## src/rtl/edge_pkg.sv

```systemverilog
// Shared definitions for the edge detector bank: detect-mode encodings,
// default parameter values and the mode decode helper.
package edge_pkg;

    localparam logic [1:0] MODE_OFF  = 2'b00;
    localparam logic [1:0] MODE_RISE = 2'b01;
    localparam logic [1:0] MODE_FALL = 2'b10;
    localparam logic [1:0] MODE_BOTH = 2'b11;

    localparam int DEF_CH          = 8;
    localparam int DEF_SYNC_STAGES = 2;
    localparam int DEF_FILT_LEN    = 4;

    // True when a level change in the given direction should be reported.
    function automatic logic edge_enabled(input logic [1:0] mode, input logic rise);
        if (mode == MODE_OFF)
            return 1'b0;
        if (rise)
            return (mode == MODE_RISE) || (mode == MODE_BOTH);
        return (mode == MODE_FALL) || (mode == MODE_BOTH);
    endfunction

endpackage

```

## src/rtl/edge_channel.sv

```systemverilog
// One detector channel: synchroniser, debounce filter (only when EDGE_DEBOUNCE_EN
// is defined; otherwise level follows sync one edge later), edge decode, sticky flag.
module edge_channel
    import edge_pkg::*;
#(
    parameter int SYNC_STAGES = DEF_SYNC_STAGES
`ifdef EDGE_DEBOUNCE_EN
  , parameter int FILT_LEN    = DEF_FILT_LEN
`endif
) (
    input  logic       clk,
    input  logic       rst_n,
    input  logic       din,
    input  logic [1:0] mode,
    input  logic       clr,
    output logic       pulse,
    output logic       level,
    output logic       flag
);

    logic [SYNC_STAGES-1:0] sync_reg;
    logic                   sync;
    logic                   level_reg;
    logic                   pulse_reg;
    logic                   flag_reg;
    logic                   accept;
    logic                   pulse_next;
    logic                   flag_next;

    always_ff @(posedge clk or negedge rst_n) begin
        if (!rst_n)
            sync_reg <= '0;
        else
            sync_reg <= {sync_reg[SYNC_STAGES-2:0], din};
    end

    assign sync = sync_reg[SYNC_STAGES-1];

`ifdef EDGE_DEBOUNCE_EN
    localparam int CW = $clog2(FILT_LEN + 1);

    logic [CW-1:0] cnt_reg;
    logic [CW-1:0] cnt_next;

    // Count consecutive cycles of disagreement; the edge that would reach
    // FILT_LEN flips the level instead and restarts the count.
    always_comb begin
        cnt_next = '0;
        accept   = 1'b0;
        if (sync != level_reg) begin
            if (cnt_reg == CW'(FILT_LEN - 1))
                accept = 1'b1;
            else
                cnt_next = cnt_reg + 1'b1;
        end
    end

    always_ff @(posedge clk or negedge rst_n) begin
        if (!rst_n)
            cnt_reg <= '0;
        else
            cnt_reg <= cnt_next;
    end
`else
    assign accept = (sync != level_reg);
`endif

    // Direction is taken from the level before it flips.
    assign pulse_next = accept && edge_enabled(mode, !level_reg);
    // Holding the set term through the pulse cycle lets set beat a clear
    // that arrives while the strobe is visible.
    assign flag_next  = (flag_reg & ~clr) | pulse_next | pulse_reg;

    always_ff @(posedge clk or negedge rst_n) begin
        if (!rst_n) begin
            level_reg <= 1'b0;
            pulse_reg <= 1'b0;
            flag_reg  <= 1'b0;
        end else begin
            level_reg <= level_reg ^ accept;
            pulse_reg <= pulse_next;
            flag_reg  <= flag_next;
        end
    end

    assign level = level_reg;
    assign pulse = pulse_reg;
    assign flag  = flag_reg;

endmodule

```

## src/rtl/edge_detect_bank.sv

```systemverilog
// Bank of CH independent edge detector channels with a shared interrupt.
// Debounce filtering is included only when EDGE_DEBOUNCE_EN is defined.
module edge_detect_bank
    import edge_pkg::*;
#(
    parameter int CH          = DEF_CH,
    parameter int SYNC_STAGES = DEF_SYNC_STAGES,
    parameter int FILT_LEN    = DEF_FILT_LEN
) (
    input  logic            clk,
    input  logic            rst_n,
    input  logic [CH-1:0]   din,
    input  logic [2*CH-1:0] mode,
    input  logic [CH-1:0]   clr,
    input  logic [CH-1:0]   irq_en,
    output logic [CH-1:0]   pulse,
    output logic [CH-1:0]   level,
    output logic [CH-1:0]   flags,
    output logic            irq
);

    logic irq_reg;

    if (CH < 1 || CH > 32 || SYNC_STAGES < 2 || FILT_LEN < 1 || FILT_LEN > 255) begin : g_bad_cfg
        $error("edge_detect_bank: parameter out of range");
    end

    for (genvar gi = 0; gi < CH; gi++) begin : g_ch
        edge_channel #(
            .SYNC_STAGES (SYNC_STAGES)
`ifdef EDGE_DEBOUNCE_EN
          , .FILT_LEN    (FILT_LEN)
`endif
        ) u_ch (
            .clk   (clk),
            .rst_n (rst_n),
            .din   (din[gi]),
            .mode  (mode[2*gi +: 2]),
            .clr   (clr[gi]),
            .pulse (pulse[gi]),
            .level (level[gi]),
            .flag  (flags[gi])
        );
    end

    always_ff @(posedge clk or negedge rst_n) begin
        if (!rst_n)
            irq_reg <= 1'b0;
        else
            irq_reg <= |(flags & irq_en);
    end

    assign irq = irq_reg;

endmodule

```

## config.mk

```make
export PLATFORM = ihp-sg13g2
export DESIGN_NAME = edge_detect_bank
export DESIGN_NICKNAME = d
export VERILOG_FILES = /design/src/rtl/edge_pkg.sv /design/src/rtl/edge_channel.sv /design/src/rtl/edge_detect_bank.sv
export SDC_FILE = /design/constraint.sdc
export NUM_CORES = 1
export LEC_CHECK = 0
export BUFFER_PORTS_ARGS = -buffer_cell sg13g2_buf_2
export CORE_UTILIZATION = 47
export CTS_BUF_LIST = sg13g2_buf_8 sg13g2_buf_16
export DETAILED_ROUTE_END_ITERATION = 16
export PLACE_DENSITY = 0.8
export SYNTH_ARGS = -nofsm -noshare
export SYNTH_HDL_FRONTEND = slang
export SYNTH_SLANG_ARGS = --single-unit
```

## constraint.sdc

```tcl
create_clock -name clk -period 0.8 [get_ports clk]
set_input_delay 0 -clock clk [delete_from_list [all_inputs] [get_ports clk]]
set_output_delay 0 -clock clk [all_outputs]
set_load 0.02 [all_outputs]
```

# After elaboration in Yosys (flattened, before gate mapping)
# Cells that the tools add are included.
[classes] n_addsub=0 n_mul=0 div_mod_pow=0 order_cmp=0 eq_ne=32 shifts=0 n_mux=56 bitwise_logic=41 reduce_logical=33
[ops] cell="1-bit 2-to-1 mux" count=56
[ops] cell="2-bit equality test (second input constant)" count=16
[ops] cell="2-bit by 1-bit equality test with 1-bit output (second input constant)" count=8
[ops] cell="2-bit logical NOT" count=8
[ops] cell="1-bit logical OR" count=16
[ops] cell="1-bit bitwise OR" count=16
[ops] cell="1-bit AND" count=8
[ops] cell="8-bit AND" count=1
[ops] cell="1-bit logical AND" count=8
[ops] cell="1-bit inequality test" count=8
[ops] cell="1-bit NOT" count=8
[ops] cell="8-bit OR reduction" count=1
[ops] cell="1-bit bitwise XOR" count=8
[totals] reg_bits=41 latch_bits=0 ramBits=0 mem_bits_ro=0 inputBits=42 output_inout_bits=25 elab_cells=195 n_memories=0

# Depth between registers and ports, before layout
[logic_depth] depth_word=8 ltp_mapped=2 ltp_nobuf=2

# Hierarchy
# From an unflattened synthesis, not the netlist that was laid out.
[hier_totals] hier_cells=94 hier_area_um2=2527.3
[by_module_without_submodules] module="edge_channel" n_inst=8 cells_per_inst=11 area_per_inst_um2=303.0 seq_area_each_um2=244.9
[by_module_without_submodules] module="edge_detect_bank" n_inst=1 cells_per_inst=6 area_per_inst_um2=103.3 seq_area_each_um2=49.0

# Worst setup path after synthesis
# No wires, ideal clock.
[synth_timing] path_type="register to register" start="register g_ch[3].u_ch.flag_reg" end="register irq_reg, in the netlist irq" setup_ps=133 arrival_ps=342 required_ps=667 slack_ps=326 stages_incl_launch_ff=3 path_buffers=0 period_less_slack_ps=474 path_cell_list="dfrbpq_1 a22oi_1 nand4_1"
[synth_between] elab_chain_len=2
[synth_rtl] element="start: declaration" line_no="edge_channel.sv:25" text="logic flag_reg;"
[synth_rtl] element="start signal: assignment" line_no="edge_channel.sv:82" text="flag_reg <= flag_next;"
[synth_rtl] element="8-bit AND" line_no="edge_detect_bank.sv:50" text="irq_reg <= |(flags & irq_en);"
[synth_rtl] element="8-bit OR reduction" line_no="edge_detect_bank.sv:50"
[synth_rtl] element="end signal: assignment" line_no="edge_detect_bank.sv:50"
[synth_rtl] element="end: declaration" line_no="edge_detect_bank.sv:22" text="logic irq_reg;"
# No other way between the ends.

# Worst setup path after layout
[layout_timing] start="register g_ch[0].u_ch.level_reg" end="register g_ch[0].u_ch.flag_reg"
[layout_between] elab_chain_len=7 word_cells_on_any_way=9 classes_between="1 x eq/ne; 5 x mux; 2 x bitwise; 1 x reduce/logical"
[layout_rtl] element="start: declaration" line_no="edge_channel.sv:23" text="logic level_reg;"
[layout_rtl] element="start signal: assignment" line_no="edge_channel.sv:80" text="level_reg <= level_reg ^ accept;"
[layout_rtl] element="1-bit 2-to-1 mux (2 in a row)" line_no="edge_pkg.sv:18" text="if (rise)"
[layout_rtl] element="1-bit 2-to-1 mux" line_no="edge_pkg.sv:20" text="return (mode == MODE_FALL) || (mode == MODE_BOTH);"
[layout_rtl] element="1-bit 2-to-1 mux" line_no="edge_pkg.sv:18"
[layout_rtl] element="1-bit logical AND *" line_no="edge_channel.sv:69" text="assign pulse_next = accept && edge_enabled(mode, !level_reg);"
[layout_rtl] element="1-bit bitwise OR * (2 in a row)" line_no="edge_channel.sv:72" text="assign flag_next = (flag_reg & ~clr) | pulse_next | pulse_reg;"
[layout_rtl] element="named net g_ch[0].u_ch.flag_next" line_no="edge_channel.sv:28" text="logic flag_next;"
[layout_rtl] element="end signal: assignment" line_no="edge_channel.sv:82"
[layout_rtl] element="end: declaration" line_no="edge_channel.sv:25"
# Mark *: on every way through the listed nets, which the timed path passes. The rest lies on a longest branch. The select of a mux whose other input is x is not followed.

==> flow_summary.yaml <==
run_status:
  status: "complete, no violations"
placement:
  io_buffers: 66
  finalWeightedCongestion: 0.544
  place_worst_setup_slack_ns: 0.251
  post-dp-hpwl_um: 4110
clock_tree:
  clkSlewWorstSetupHoldPaths_ns: 0.03
  cts_setup_buffers: 0
  cts_made_buffers: 9
  clk_latency_ns: 0.17
  clock_sinks: 41
  h-tree-depth: 3
  cts_tree: "done"
  post_cts_resized: 0
  clockRootBuffer: "buf_8"
  clock_path_buffers: 2
die:
  core-area_sq_mm: 0.00541
  pin_count: 67
  dieArea_sq_mm: 0.0123
  num_rows: 19
  die_x_um: 111
  fp.dieH_um: 111
  initial_core_util: 0.499
  nWellTaps: 0
synthesis:
  netlist_instances: 118
  ys_seq_elements: 41
  avgSynthCellArea_sq_um: 22.9
  synth-seq-area-share: 0.743
  post-synth-top-area-cell: "dfrbpq_1"
  netlist_top_cells_count: "41 x dfrbpq_1, 24 x buf_1, 16 x nand3b_1"
  synth-main-ff-cell: "dfrbpq_1"
  yosysTopAreaCellShare: 0.743
  yosysMostFrequentCell: "dfrbpq_1"
  ys_types: 8
  synth_nets: 160
  synth_area_leaders: "dfrbpq_1 74%, nand3b_1 7.5%, buf_1 6.4%"
  netlist_area_sq_mm: 0.00270
  yosysWarnings: 1
timing:
  hold_viol_final: 0
  drv_fanout: 0
  setup-violations-final: 0
  finalMaxSlewViolations: 0
  min_period_ns: 0.577
  clock_skew_ns: 0.00147
  grt_setup_unrepaired: "no"
  max_slew_margin: 0.912
  worst_slack_ns: 0.223
  fin_crit_sh: 0.721
  fin_tns_setup_ns: 0
  max_freq_ghz: 1.73
  worst_pin_slew_ns: 0.221
min_path:
  hp-class: "input pin to flip-flop"
global_routing:
  grt-ovfl-total: 0
  grt_pass1_wl_um: 7950
  grt_max_degree: 9
  grt_pass1_vias: 1120
  grtUsageTotal: 0.0628
  antenna_found_initial: 0
critical_path:
  arrival_ns: 0.60
  worst-setup-path-type: "flip-flop to flip-flop"
  rrSetupSlack_ns: 0.22
  worst_ep_required_time_ns: 0.83
  critPathMaxFanout: 3
  crit_path_start_kind: "flip-flop"
  critPathCaptureType: "flip-flop"
power_and_ir_drop:
  intPower_w: 0.00389
  power_density_mw_per_mm2: 1300
  sw_frac_of_total: 0.160
  power.share.clock: 0.296
  finalPower_w: 0.00463
  p_leak_nw: 147
  p_sw_w: 0.000740
  power_frac_comb: 0.075
  ir_drop_v: 0.00792
  seqPwrFrac: 0.629
layout:
  finalNetCount: 229
  num_antenna_cells: 0
  largest_reg_flops: 16
  layout-drive-gt1-share: 0.396
  fin_util: 0.659
  area_growth_pct: 32.0
job:
  drv_cap: 0
detailed_routing:
  ant_nets: 0
  wl_um: 5190
  via_per_inst: 5.24
  first_pass_iters: 4
  drt_iter0_drc: 51
  vias: 1006
  wl_per_cell_um: 27.0
  drc: 0
-- power by group through the flow --
stage          clock [W]  sequential, W  combinational, W
2_1_floorplan          0        0.00292          0.000168
3_3_place_gp           0        0.00292          0.000316
3_5_place_dp           0        0.00293          0.000324
4_1_cts          0.00140        0.00291          0.000348
5_1_grt          0.00150        0.00292          0.000376
6_report         0.00137        0.00291          0.000346
-- layer usage --
| layer | wire length [um] | track usage | vias up |
|---|---|---|---|
| Metal4 | 85 | 0.00393 | 0 |
| Metal2 | 2920 | 0.165 | 442 |
| Metal1 | - | - | 555 |
| Metal5 | 0 | 0 | - |
| Metal3 | 2180 | 0.0921 | 9 |
-- cells in the final DEF, fill, tap and decap left out --
cell           Yosys  final
dlygate4sd3_1      0      8
buf_2              0     67
nand2b_1           8      8
inv_1              8     15
dfrbpq_1          41     41
buf_1             24      7
buf_8              0      9
nand3b_1          16     16
nand4_1            9      9
a22oi_1            4      4
nand2_1            8      8
-- metrics by stage --
| step | std cells | area, sq um | hold slack [ns] |
|---|---|---|---|
| after floorplan | 118 | 2700 | 0.0322 |
| after global placement | 168 | 3190 | 0.0912 |
| after detailed placement | 168 | 3190 | 0.0910 |
| after CTS | 192 | 3570 | 0.00904 |
| after global routing | 192 | 3570 | 0.0224 |
| final | 192 | 3570 | 0.0181 |
-- timing repair --
action / in CTS / in global routing
setup endpoints to repair: 0 / 0
endpoints found under the hold margin: 8 / 0
hold buffers: 8 / 0
-- path summary, 6_finish.rpt --
check,to,startpoint,cells past startpoint
max,g_ch[0].u_ch.flag$_DFF_PN0_,g_ch[0].u_ch.level$_DFF_PN0_,2
min,g_ch[5].u_ch.pulse$_DFF_PN0_,mode[10],3
max reg2reg,g_ch[0].u_ch.flag$_DFF_PN0_,g_ch[0].u_ch.level$_DFF_PN0_,2
min reg2reg,g_ch[1].u_ch.sync_reg[1]$_DFF_PN0_,g_ch[1].u_ch.sync_reg[0]$_DFF_PN0_,0
max in group asynchronous,g_ch[1].u_ch.sync_reg[1]$_DFF_PN0_,rst_n,3
min in group asynchronous,g_ch[0].u_ch.sync_reg[0]$_DFF_PN0_,rst_n,1
-- area by class of cell --
cell class	instances	area, sq um
clock buffers	9	212
clock inverters	7	38.1
fillers	238	1850
inverters	8	43.5
multi-input cells	45	475
flip-flops and latches	41	2010
repair buffers	82	789
-- critical path, stage by stage, from the launching register on --
cell and delay, ns:
dfrbpq_1 0.20, nand3b_1 0.11, nand4_1 0.12
-- cells by family (layout without fill, tap and decap cells) --
family | after synthesis | after routing | share of synthesized area
buf+inv | 32 | 106 | 0.0806
simple gates | 41 | 41 | 0.160
flops | 41 | 41 | 0.743
compound gates | 4 | 4 | 0.0161
Note: power is estimated with default switching activity, not from simulation.
